`config.mk`:
```
export PLATFORM = asap7
export DESIGN_NAME = hsi_color_mask
export DESIGN_NICKNAME = d
export VERILOG_FILES = /design/src/rtl/hsi_pkg.sv /design/src/rtl/hsi_range_cmp.sv /design/src/rtl/hsi_color_mask.sv
export SDC_FILE = /design/constraint.sdc
export NUM_CORES = 1
export LEC_CHECK = 0
export BUFFER_PORTS_ARGS = -buffer_cell BUFx2_ASAP7_75t_R
export CAP_MARGIN = 20
export CORE_UTILIZATION = 56
export CORNER = TC
export CTS_CLUSTER_SIZE = 16
export DETAILED_ROUTE_END_ITERATION = 10
export PLACE_DENSITY = 0.95
export REMOVE_ABC_BUFFERS = 1
export SKIP_CTS_REPAIR_TIMING = 1
export SYNTH_ARGS = -nofsm -noshare
export SYNTH_HDL_FRONTEND = slang
export SYNTH_SLANG_ARGS = --single-unit
```
`constraint.sdc`:
```
# times in ps, capacitances in fF
create_clock -name clk -period 790 [get_ports clk]
set_clock_uncertainty 10 [all_clocks]
set_input_delay 237 -clock clk [delete_from_list [all_inputs] [get_ports clk]]
set_output_delay 237 -clock clk [all_outputs]
set_load 1 [all_outputs]
```
`src/rtl/hsi_pkg.sv`:
```
// Shared types and constants for the HSI colour-mask stage.
// Stats logic is built only when HSI_BBOX_STATS_EN is defined.
package hsi_pkg;

  localparam int HSI_W   = 8;
  localparam int COORD_W = 10;
  localparam int CNT_W   = 19;
  localparam int H_DISP  = 640;
  localparam int V_DISP  = 480;

  typedef enum logic {
    IDLE,
    ACTIVE
  } state_t;

  typedef struct packed {
    logic [HSI_W-1:0] h_lo;
    logic [HSI_W-1:0] h_hi;
    logic [HSI_W-1:0] s_lo;
    logic [HSI_W-1:0] i_lo;
  } thr_t;

  localparam logic [COORD_W-1:0] MIN_RST = '1;
  localparam logic [COORD_W-1:0] MAX_RST = '0;
  localparam logic [CNT_W-1:0]   CNT_RST = '0;
  localparam logic [CNT_W-1:0]   CNT_MAX = '1;
  localparam logic [COORD_W-1:0] X_LAST  = COORD_W'(H_DISP - 1);
  localparam logic [COORD_W-1:0] Y_LAST  = COORD_W'(V_DISP - 1);

endpackage

```
`src/rtl/hsi_range_cmp.sv`:
```
// Combinational HSI threshold test; hue range may wrap through red.
module hsi_range_cmp
  import hsi_pkg::*;
(
  input  thr_t             thr,
  input  logic [HSI_W-1:0] h,
  input  logic [HSI_W-1:0] s,
  input  logic [HSI_W-1:0] i,
  output logic             match
);

  logic hue_ok;

  always_comb begin
    hue_ok = 1'b0;
    if (thr.h_lo <= thr.h_hi)
      hue_ok = (h >= thr.h_lo) && (h <= thr.h_hi);
    else
      hue_ok = (h >= thr.h_lo) || (h <= thr.h_hi);
    match = hue_ok && (s >= thr.s_lo) && (i >= thr.i_lo);
  end

endmodule

```
`src/rtl/hsi_color_mask.sv`:
```
// Two-stage HSI colour mask with per-frame bounding-box statistics.
// Stats logic is built only when HSI_BBOX_STATS_EN is defined.
module hsi_color_mask
  import hsi_pkg::*;
(
  input  logic               clk,
  input  logic               rst_n,
  input  logic               HSI_hsync,
  input  logic               HSI_vsync,
  input  logic               HSI_de,
  input  logic [HSI_W-1:0]   H_data,
  input  logic [HSI_W-1:0]   S_data,
  input  logic [HSI_W-1:0]   I_data,
  input  logic [HSI_W-1:0]   h_lo,
  input  logic [HSI_W-1:0]   h_hi,
  input  logic [HSI_W-1:0]   s_lo,
  input  logic [HSI_W-1:0]   i_lo,
  output logic               mask_hsync,
  output logic               mask_vsync,
  output logic               mask_de,
  output logic               mask_data,
  output logic [COORD_W-1:0] bbox_x_min,
  output logic [COORD_W-1:0] bbox_x_max,
  output logic [COORD_W-1:0] bbox_y_min,
  output logic [COORD_W-1:0] bbox_y_max,
  output logic [CNT_W-1:0]   pix_count,
  output logic               bbox_empty,
  output logic               bbox_valid
);

  thr_t thr_in, thr_q, thr_eff;
  logic vs_q, fs, match;
  logic s1_hs, s1_vs, s1_de, s1_match;

  assign thr_in  = {h_lo, h_hi, s_lo, i_lo};
  assign fs      = HSI_vsync & ~vs_q;
  // frame-start pixel already uses the new thresholds
  assign thr_eff = fs ? thr_in : thr_q;

  hsi_range_cmp u_cmp (
    .thr   (thr_eff),
    .h     (H_data),
    .s     (S_data),
    .i     (I_data),
    .match (match)
  );

  always_ff @(posedge clk or negedge rst_n) begin
    if (!rst_n) begin
      vs_q       <= 1'b0;
      thr_q      <= '0;
      s1_hs      <= 1'b0;
      s1_vs      <= 1'b0;
      s1_de      <= 1'b0;
      s1_match   <= 1'b0;
      mask_hsync <= 1'b0;
      mask_vsync <= 1'b0;
      mask_de    <= 1'b0;
      mask_data  <= 1'b0;
    end else begin
      vs_q       <= HSI_vsync;
      if (fs) thr_q <= thr_in;
      s1_hs      <= HSI_hsync;
      s1_vs      <= HSI_vsync;
      s1_de      <= HSI_de;
      s1_match   <= match & HSI_de;
      mask_hsync <= s1_hs;
      mask_vsync <= s1_vs;
      mask_de    <= s1_de;
      mask_data  <= s1_match & s1_de;
    end
  end

`ifdef HSI_BBOX_STATS_EN

  state_t state_q, state_d;
  logic acc_en, rpt_en, de_q, hit;
  logic [COORD_W-1:0] x_cnt, y_cnt, cur_x, cur_y;
  logic [COORD_W-1:0] ax_min, ax_max, ay_min, ay_max;
  logic [COORD_W-1:0] nx_min, nx_max, ny_min, ny_max;
  logic [CNT_W-1:0]   a_cnt, n_cnt;

  always_ff @(posedge clk or negedge rst_n) begin
    if (!rst_n) state_q <= IDLE;
    else        state_q <= state_d;
  end

  always_comb begin
    state_d = state_q;
    unique case (state_q)
      IDLE:    if (fs) state_d = ACTIVE;
      ACTIVE:  state_d = ACTIVE;
      default: state_d = IDLE;
    endcase
  end

  always_comb begin
    acc_en = 1'b0;
    rpt_en = 1'b0;
    unique case (state_q)
      IDLE:    acc_en = fs;
      ACTIVE: begin
        acc_en = 1'b1;
        rpt_en = fs;
      end
      default: ;
    endcase
  end

  assign cur_x = fs ? '0 : x_cnt;
  assign cur_y = fs ? '0 : y_cnt;
  assign hit   = HSI_de & match;

  always_comb begin
    nx_min = fs ? MIN_RST : ax_min;
    nx_max = fs ? MAX_RST : ax_max;
    ny_min = fs ? MIN_RST : ay_min;
    ny_max = fs ? MAX_RST : ay_max;
    n_cnt  = fs ? CNT_RST : a_cnt;
    if (acc_en && hit) begin
      if (cur_x < nx_min) nx_min = cur_x;
      if (cur_x > nx_max) nx_max = cur_x;
      if (cur_y < ny_min) ny_min = cur_y;
      if (cur_y > ny_max) ny_max = cur_y;
      if (n_cnt != CNT_MAX) n_cnt = n_cnt + 1'b1;
    end
  end

  always_ff @(posedge clk or negedge rst_n) begin
    if (!rst_n) begin
      de_q  <= 1'b0;
      x_cnt <= '0;
      y_cnt <= '0;
    end else begin
      de_q <= HSI_de;
      if (fs) begin
        x_cnt <= HSI_de ? COORD_W'(1) : '0;
        y_cnt <= '0;
      end else if (HSI_de) begin
        if (x_cnt != X_LAST) x_cnt <= x_cnt + 1'b1;
      end else if (de_q) begin
        x_cnt <= '0;
        if (y_cnt != Y_LAST) y_cnt <= y_cnt + 1'b1;
      end
    end
  end

  always_ff @(posedge clk or negedge rst_n) begin
    if (!rst_n) begin
      ax_min     <= MIN_RST;
      ax_max     <= MAX_RST;
      ay_min     <= MIN_RST;
      ay_max     <= MAX_RST;
      a_cnt      <= CNT_RST;
      bbox_x_min <= '0;
      bbox_x_max <= '0;
      bbox_y_min <= '0;
      bbox_y_max <= '0;
      pix_count  <= '0;
      bbox_empty <= 1'b1;
      bbox_valid <= 1'b0;
    end else begin
      ax_min     <= nx_min;
      ax_max     <= nx_max;
      ay_min     <= ny_min;
      ay_max     <= ny_max;
      a_cnt      <= n_cnt;
      bbox_valid <= rpt_en;
      if (rpt_en) begin
        pix_count  <= a_cnt;
        bbox_empty <= (a_cnt == CNT_RST);
        if (a_cnt == CNT_RST) begin
          bbox_x_min <= '0;
          bbox_x_max <= '0;
          bbox_y_min <= '0;
          bbox_y_max <= '0;
        end else begin
          bbox_x_min <= ax_min;
          bbox_x_max <= ax_max;
          bbox_y_min <= ay_min;
          bbox_y_max <= ay_max;
        end
      end
    end
  end

`else

  assign bbox_x_min = '0;
  assign bbox_x_max = '0;
  assign bbox_y_min = '0;
  assign bbox_y_max = '0;
  assign pix_count  = '0;
  assign bbox_empty = 1'b1;
  assign bbox_valid = 1'b0;

`endif

endmodule

```
==> results of run 1 <==
[cells in the mapped netlist (2+ instances only)]
master,instances
OA211x2,3
AO22x1,4
NAND2x1,16
AO32x1,2
OR4x1,2
OA22x2,3
AND3x1,10
INVx1,48
AO211x2,2
OA21x2,15
AO221x1,7
OR3x1,14
OR5x1,3
AO21x1,21
AOI221x1,2
MAJx2,8
NOR2x1,27
OA33x2,4
AND2x2,21
XNOR2x2,9
DFFASRHQNx1,40
BUFx2,67
OA31x2,2
BUFx6f,3
OAI21x1,3
BUFx3,3
NOR3x1,2
OR2x2,9
[power groups by stage]
stage | combinational [uW] | clock, uW | sequential, uW
after floorplan | 47.9 | 0 | 62.6
after global placement | 59.3 | 0 | 63.1
after detailed placement | 60.2 | 0 | 63.3
after CTS | 60.5 | 33.8 | 61.5
after global routing | 64.0 | 35.3 | 61.8
final | 61.0 | 33.9 | 61.5
[cell families (layout without fill, tap and decap cells)]
group | after synthesis | in the layout | share of synthesized area
xor+xnor | 10 | 10 | 0.0365
simple gates | 109 | 109 | 0.225
fa+ha+maj | 8 | 8 | 0.0237
flops | 40 | 40 | 0.342
other cells | 2 | 101 | 0.00197
buf+inv | 122 | 122 | 0.175
compound gates | 71 | 71 | 0.196
[metal layers]
| metal | part of all wire | global-route usage | vias up |
|---|---|---|---|
| M1 | - | - | 1232 |
| M2 | 0.34 | 0.183 | 1657 |
| M3 | 0.47 | 0.173 | 259 |
| M4 | 0.14 | 0.0421 | 63 |
| M5 | 0.048 | 0.0333 | 0 |
| M6 | 0 | 0 | 0 |
| M7 | 0 | 0 | - |
[per-stage QoR]
stage          power [uW]   util
3_3_place_gp          122  0.650
2_1_floorplan         111      -
4_1_cts               156  0.659
6_report              156  0.659
3_5_place_dp          123  0.650
5_1_grt               161  0.659
[flip-flops by register name (all words and copies together) (netlist names)]
signal	count
s1_hs	1
s1_match	1
mask_vsync	1
s1_de	1
mask_data	1
thr_q	32
vs_q	1
mask_de	1
mask_hsync	1
[layout make-up]
class,count,area (um^2)
tap,64,1.87
timing repair buffer,65,4.75
multi-input combinational,198,21.4
clock inverter,2,0.175
tie,101,4.42
clock buffer,6,0.539
inverter,49,2.16
fill,416,26.1
sequential,40,15.2
[worst paths after layout]
kind	startpoint	end	cells past startpoint	slack (ps)
setup / recovery	HSI_vsync	s1_match	10	202
hold / removal	s1_match	mask_data	1	33
setup reg to reg	vs_q	s1_match	9	305
hold reg to reg	s1_match	mask_data	1	33
max in group asynchronous	rst_n	thr_q[19]	1	532
min in group asynchronous	rst_n	thr_q[31]	1	196
[worst reg2reg max path, stage delays in order, from the launching register on]
cell	delay, ps
DFFASRHQNx1	92
NAND2x2	107
BUFx3	69
AND2x2	33
OR2x2	25
OA222x2	35
AO32x1	25
AO21x1	16
MAJx2	22
AND4x2	34
==> results.sh, run 1 <==
export IMPL_outcome="complete, no violations"
export IMPL_stdcell_count=525
export IMPL_holdWs_ps=33.4
export IMPL_setup_viol_count_final=0
export IMPL_tightest_slew_ps=213
export IMPL_gr_usage_all_layers=0.0880
export IMPL_dieHeight_um=10.9
export IMPL_path_buf_inv=2
export IMPL_clockBufferDepth=2
export IMPL_synth_area_leaders="DFFASRHQNx1, BUFx2, NOR2x1"
export IMPL_hold_class="reg -> reg"
export IMPL_area_growth_pct=13.7
export IMPL_ys_seq_elements=40
export IMPL_cts_tree="done"
export IMPL_fin_area_um2=50.4
export IMPL_dp_cells=517
export IMPL_place_ws_ps=141
export IMPL_vias=3211
export IMPL_p_per_area_nw_per_um2=3100
export IMPL_grt_pass1_vias=3167
export IMPL_grt_pass1_wl_um=1390
export IMPL_p_leak_uw=0.0306
export IMPL_maxCapViolCount=0
export IMPL_layout_common_cells="BUFx2, TIELOx1, INVx1"
export IMPL_p_comb_frac=0.390
export IMPL_grt_setup_unrepaired="no"
export IMPL_cts_root_buf="BUFx2"
export IMPL_min_period_ps=588
export IMPL_rows=32
export IMPL_first_iter_violations=104
export IMPL_p_int_uw=101
export IMPL_port_buffers=64
export IMPL_power_switching_uw=55.8
export IMPL_synth_seq_area_share=0.342
export IMPL_syn_avg_cell_area_um2=0.123
export IMPL_synth_cell_types=40
export IMPL_initial_core_util=0.580
export IMPL_synth_main_ff_cell="DFFASRHQNx1"
export IMPL_synth_top_cell_area_share=0.342
export IMPL_worstSetupEndpointType="flip-flop"
export IMPL_clkPwrFrac=0.217
export IMPL_clk_latency_ps=57
export IMPL_finalMaxSlewViolations=0
export IMPL_synth_warning_count=1
export IMPL_cts_buffers=5
export IMPL_layout_cells_most_common="BUFx2"
export IMPL_wire_per_inst_um=1.66
export IMPL_gr_total_overflow=0
export IMPL_syn_cell_area_um2=44.4
export IMPL_crit_slowest_cell="NAND2x2"
export IMPL_drive_gt1_frac=0.336
export IMPL_viasPerCell=6.12
export IMPL_wl_m3_um=407
export IMPL_setup_slack_ps=202
export IMPL_wl_m4_um=121
export IMPL_dieWidth_um=10.9
export IMPL_diodes=0
export IMPL_ir_drop_mv=0.862
export IMPL_htree_levels=2
export IMPL_final_nets=521
export IMPL_synth_top_cell_by_area="DFFASRHQNx1"
export IMPL_fmax_mhz=1700
export IMPL_crit_fanout=50
export IMPL_post_route_period_util=0.744
export IMPL_finalSetupTns_ps=0
export IMPL_die_area_um2=119
export IMPL_wl_m2_um=298
export IMPL_seqPwrFrac=0.393
export IMPL_cp_required_ps=819
export IMPL_path_clk_slew_ps=40
export IMPL_syn_inst=362
export IMPL_path_cells="BUFx2 -> NAND2x2 -> BUFx3 -> AND2x2 -> OR2x2 -> OA222x2 -> AO32x1 -> AO21x1 -> MAJx2 -> AND4x2"
export IMPL_power_switching_share=0.357
export IMPL_drc_errors=0
export IMPL_gp_congestion=0.540
export IMPL_place_hpwl_um=698
export IMPL_postRouteWirelength_um=869
export IMPL_cp_top_family="simple AND/OR/NAND/NOR gates"
export IMPL_critPathLaunchType="input port"
export IMPL_synth_async_reset_ratio=1.00
export IMPL_hold_viol_final=0
export IMPL_placed_area_um2=49.7
export IMPL_grt_max_degree=51
export IMPL_crit_arrival_ps=616
export IMPL_io_pins=126
export IMPL_fp_coreArea_um2=76.5
export IMPL_critPathMaxStageDelay_ps=93
export IMPL_clock_sink_count=40
export IMPL_detail_route_antenna_nets=0
export IMPL_drtPass1Iterations=4
export IMPL_path_class="in -> reg"
export IMPL_slew_headroom=0.335
No activity file was read; power rests on OpenSTA's default activity.
==> run 2, diff against run 1 <==
--- a/config.mk
+++ b/config.mk
@@ -7,11 +7,11 @@
 export LEC_CHECK = 0
 export BUFFER_PORTS_ARGS = -buffer_cell BUFx2_ASAP7_75t_R
 export CAP_MARGIN = 20
-export CORE_UTILIZATION = 56
+export CORE_UTILIZATION = 52
 export CORNER = TC
 export CTS_CLUSTER_SIZE = 16
 export DETAILED_ROUTE_END_ITERATION = 10
-export PLACE_DENSITY = 0.95
+export PLACE_DENSITY = 0.93
 export REMOVE_ABC_BUFFERS = 1
 export SKIP_CTS_REPAIR_TIMING = 1
 export SYNTH_ARGS = -nofsm -noshare
==> constraint.sdc (replaced) <==
# times in ps, capacitances in fF
create_clock -name clk -period 600 [get_ports clk]
set_clock_uncertainty 10 [all_clocks]
set_input_delay 180 -clock clk [delete_from_list [all_inputs] [get_ports clk]]
set_output_delay 180 -clock clk [all_outputs]
set_load 1 [all_outputs]
==> results.sh, run 2 (same netlist as run 1, synthesis figures left out) <==
export IMPL_fmax_mhz=2110
export IMPL_r2r_slack_ps=172
export IMPL_post_route_period_util=0.789
export IMPL_dieWidth_um=11.2
export IMPL_gr_total_overflow=0
export IMPL_clk_latency_ps=55
export IMPL_grt_setup_unrepaired="no"
export IMPL_largest_reg_flops=32
export IMPL_p_comb_frac=0.393
export IMPL_maxCapViolCount=0
export IMPL_finalSetupTns_ps=0
export IMPL_layout_cells_most_common="BUFx2"
export IMPL_rows=33
export IMPL_seqPwrFrac=0.394
export IMPL_layout_common_cells="BUFx2, TIELOx1, INVx1"
export IMPL_worstSetupEndpointType="flip-flop"
export IMPL_grt_pass1_wl_um=1390
export IMPL_wire_per_inst_um=1.67
export IMPL_gr_usage_all_layers=0.0849
export IMPL_fp_coreArea_um2=81.8
export IMPL_reg2reg_to="s1_match"
export IMPL_fin_area_um2=50.7
export IMPL_die_area_um2=126
export IMPL_cts_tree="done"
export IMPL_vias=3212
export IMPL_reg2reg_depth=9
export IMPL_critPathLaunchType="input port"
export IMPL_first_iter_violations=72
export IMPL_gr_usage_m2=0.175
export IMPL_power_switching_uw=73.1
export IMPL_min_from="s1_match"
export IMPL_diodes=0
export IMPL_hold_depth=1
export IMPL_grt_busiest_layer="M2"
export IMPL_clkPwrFrac=0.214
export IMPL_place_hpwl_um=742
export IMPL_placed_area_um2=50.0
export IMPL_crit_fanout=28
export IMPL_final_nets=523
export IMPL_ir_drop_mv=1.37
export IMPL_holdPathEnd="mask_data"
export IMPL_drive_gt1_frac=0.339
export IMPL_drc_errors=0
export IMPL_path_class="in -> reg"
export IMPL_gp_congestion=0.527
export IMPL_r2r_start="vs_q"
export IMPL_nFillCells=471
export IMPL_htree_levels=2
export IMPL_detail_route_antenna_nets=0
export IMPL_grt_max_degree=41
export IMPL_p_leak_uw=0.0310
export IMPL_hold_class="reg -> reg"
export IMPL_p_int_uw=133
export IMPL_wl_m4_um=118
export IMPL_port_buffers=64
export IMPL_clock_sink_count=40
export IMPL_cp_required_ps=629
export IMPL_m4_usage=0.0439
export IMPL_viasPerCell=6.07
export IMPL_wl_m3_um=405
export IMPL_io_pins=126
export IMPL_postRouteWirelength_um=886
export IMPL_startpoint="HSI_vsync"
export IMPL_drtPass1Iterations=3
export IMPL_grt_use_m3=0.167
export IMPL_grt_pass1_vias=3227
export IMPL_power_switching_share=0.355
export IMPL_critPathMaxStageDelay_ps=53
export IMPL_largest_register="thr_q"
export IMPL_hold_viol_final=0
export IMPL_holdWs_ps=34.4
export IMPL_initial_core_util=0.542
export IMPL_wl_m2_um=303
export IMPL_slew_headroom=0.397
export IMPL_path_clk_slew_ps=40
export IMPL_dieHeight_um=11.2
export IMPL_crit_slowest_cell="NAND2x2"
export IMPL_crit_arrival_ps=502
export IMPL_p_per_area_nw_per_um2=4050
export IMPL_outcome="complete, no violations"
export IMPL_setup_viol_count_final=0
export IMPL_tightest_slew_ps=193
export IMPL_path_cells="BUFx2 -> NAND2x2 -> BUFx6f -> AND2x2 -> OA33x2 -> OR5x1 -> AND4x1 -> OA22x2 -> OA21x2 -> AND4x2"
export IMPL_cts_root_buf="BUFx2"
export IMPL_clockBufferDepth=2
export IMPL_area_growth_pct=14.4
export IMPL_cts_buffers=5
export IMPL_min_period_ps=473
export IMPL_finalMaxSlewViolations=0
==> run 2: worst max-delay path by stage <==
stage	endpoint	slack [ps]	cells after the start
2_1_floorplan	s1_match	44	9
3_3_place_gp	s1_match	74	10
3_5_place_dp	s1_match	67	10
4_1_cts	s1_match	131	10
5_1_grt	s1_match	123	10
6_report	s1_match	127	10
==> run 2: layer usage <==
metal,share of wire,vias to the layer above
M6,0,0
M2,0.34,1687
M3,0.46,224
M1,-,1236
M5,0.067,0
M7,0,-
M4,0.13,65
==> run 2: stage by stage <==
| stage | power, uW | worst slack (ps) | utilization | cells |
|---|---|---|---|---|
| detailed placement | 163 | 66.8 | 0.611 | 521 |
| floorplan | 146 | 44.2 | - | 388 |
| global route | 213 | 123 | 0.620 | 529 |
| CTS | 206 | 131 | 0.620 | 529 |
| finish | 206 | 127 | 0.620 | 529 |
| global placement | 162 | 74.5 | 0.611 | 521 |
==> run 2: critical path: cells and delay by family <==
| family | cells | cell delay, ps |
|---|---|---|
| AND/OR/NAND/NOR | 5 | 169 |
| buffers and inverters | 2 | 75 |
| AO/OA/AOI/OAI | 3 | 69 |
==> run 2: power groups by stage <==
stage / logic (uW) / clock network [uW] / registers, uW
detailed placement: 80.0 / 0 / 83.3
floorplan: 63.1 / 0 / 82.5
global placement: 78.7 / 0 / 83.1
finish: 80.8 / 43.9 / 81.0
global route: 85.0 / 46.8 / 81.4
CTS: 80.3 / 44.3 / 81.0
==> run 2: cell type report <==
| type | instances | area [um^2] | share of cell area |
|---|---|---|---|
| tie cells | 101 | 4.42 | 0.0871 |
| repair buffers | 67 | 4.99 | 0.0983 |
| flip-flops and latches | 40 | 15.2 | 0.299 |
| clock inverters | 2 | 0.175 | 0.00345 |
| clock buffers | 6 | 0.539 | 0.0106 |
| well taps | 66 | 1.92 | 0.0379 |
| multi-input cells | 198 | 21.4 | 0.421 |
| inverters | 49 | 2.16 | 0.0425 |
==> run 3, diff against run 2 <==
==> constraint.sdc (replaced) <==
# times in ps, capacitances in fF
create_clock -name clk -period 440 [get_ports clk]
set_clock_uncertainty 10 [all_clocks]
set_input_delay 132 -clock clk [delete_from_list [all_inputs] [get_ports clk]]
set_output_delay 132 -clock clk [all_outputs]
set_load 1 [all_outputs]
==> results.sh, run 3 (same netlist as run 1, synthesis figures left out) <==
export IMPL_seqPwrFrac=0.397
export IMPL_layout_common_cells="BUFx2, TIELOx1, INVx1"
export IMPL_clock_sink_count=40
export IMPL_cts_root_buf="BUFx2"
export IMPL_place_hpwl_um=751
export IMPL_htree_levels=2
export IMPL_dp_cells=540
export IMPL_slew_headroom=0.418
export IMPL_path_clk_slew_ps=38
export IMPL_grt_max_degree=41
export IMPL_wire_per_inst_um=1.64
export IMPL_largest_register="thr_q"
export IMPL_crit_fanout=22
export IMPL_clkPwrFrac=0.179
export IMPL_setup_viol_count_final=0
export IMPL_rows=33
export IMPL_p_per_area_nw_per_um2=5300
export IMPL_stdcell_count=547
export IMPL_cp_required_ps=468
export IMPL_postRouteWirelength_um=899
export IMPL_min_period_ps=405
export IMPL_p_leak_uw=0.0335
export IMPL_post_route_period_util=0.919
export IMPL_path_class="reg -> reg"
export IMPL_cts_buffers=5
export IMPL_reg2reg_to="s1_match"
export IMPL_hold_depth=1
export IMPL_ir_drop_mv=1.49
export IMPL_cts_tree="done"
export IMPL_reg2reg_depth=9
export IMPL_first_iter_violations=56
export IMPL_hold_viol_final=0
export IMPL_min_from="s1_hs"
export IMPL_die_area_um2=126
export IMPL_viasPerCell=5.95
export IMPL_outcome="complete, no violations"
export IMPL_gr_total_overflow=0
export IMPL_worstSetupEndpointType="flip-flop"
export IMPL_crit_arrival_ps=433
export IMPL_largest_reg_flops=32
export IMPL_port_buffers=64
export IMPL_finalMaxSlewViolations=0
export IMPL_maxCapViolCount=0
export IMPL_io_pins=126
export IMPL_power_switching_share=0.356
export IMPL_gp_congestion=0.548
export IMPL_power_switching_uw=98.9
export IMPL_detail_route_antenna_nets=0
export IMPL_grt_pass1_wl_um=1430
export IMPL_dieHeight_um=11.2
export IMPL_r2r_slack_ps=35
export IMPL_drc_errors=0
export IMPL_p_int_uw=179
export IMPL_final_nets=542
export IMPL_critPathLaunchType="flip-flop"
export IMPL_initial_core_util=0.542
export IMPL_r2r_start="vs_q"
export IMPL_fmax_mhz=2470
export IMPL_tightest_slew_ps=186
export IMPL_layout_cells_most_common="BUFx2"
export IMPL_vias=3256
export IMPL_clk_latency_ps=55
export IMPL_drive_gt1_frac=0.364
export IMPL_diodes=0
export IMPL_fp_coreArea_um2=81.8
export IMPL_grt_setup_unrepaired="no"
export IMPL_holdPathEnd="mask_hsync"
export IMPL_drtPass1Iterations=4
export IMPL_holdWs_ps=35.2
export IMPL_clockBufferDepth=2
export IMPL_grt_pass1_vias=3306
export IMPL_gr_usage_all_layers=0.0878
export IMPL_p_comb_frac=0.424
export IMPL_area_growth_pct=18.2
export IMPL_dieWidth_um=11.2
export IMPL_hold_class="reg -> reg"
[run 3: cell count changes in the layout (fill, tap and decap cells not counted)]
cell    change
BUFx6f      +4
BUFx8       -1
BUFx3      +15
INVx3       +2
INVx4       -2
[run 3: layout make-up]
class / count / area, um^2
Fill cell: 457 / 29.4
Multi-Input combinational cell: 198 / 21.4
Sequential cell: 40 / 15.2
Timing Repair Buffer: 86 / 6.88
Tie cell: 101 / 4.42
Inverter: 49 / 2.16
Tap cell: 66 / 1.92
Clock buffer: 5 / 0.365
Clock inverter: 2 / 0.146
[run 3: how the worst max path moves through the flow]
stage	start	endpoint	slack (ps)	cells past startpoint
after global placement	HSI_vsync	s1_match	-5	10
after detailed placement	HSI_vsync	s1_match	-8	10
after floorplan	HSI_vsync	s1_match	-68	9
after CTS	vs_q	s1_match	37	9
after global routing	vs_q	s1_match	26	9
final	vs_q	s1_match	35	9
[run 3: critical path: stages, from the launching register on]
cell	delay, ps
DFFASRHQNx1	93
NAND2x2	52
BUFx6f	40
AND2x2	33
OA33x2	26
OR5x1	19
AND4x1	31
OA22x2	23
OA21x2	20
AND4x2	34
[run 3: per-layer routing]
layer,wire length [um],global-route usage,share of wire
M2,301,0.175,0.33
M3,411,0.177,0.46
M4,126,0.0439,0.14
M5,60,0.0359,0.067
M6,0,0,0
M7,0,0,0
[run 3: power groups by stage]
stage                     registers [uW]  logic (uW)  clock network, uW
after global placement               113         115                  0
after CTS                            110         117               50.5
after floorplan                      112        86.1                  0
after global routing                 111         123               54.2
final                                110         118               49.8
after detailed placement             114         116                  0
[run 3: metrics by stage]
step           utilization  setup TNS, ps  setup WS, ps  area [um^2]  total power (uW)
2_1_floorplan            -          -67.8         -67.8         43.1               199
3_3_place_gp         0.635          -5.46         -5.46         51.9               228
3_5_place_dp         0.635          -8.47         -8.47         51.9               230
4_1_cts              0.641              0          36.6         52.4               278
5_1_grt              0.641              0          26.1         52.4               289
6_report             0.641              0          35.4         52.4               278
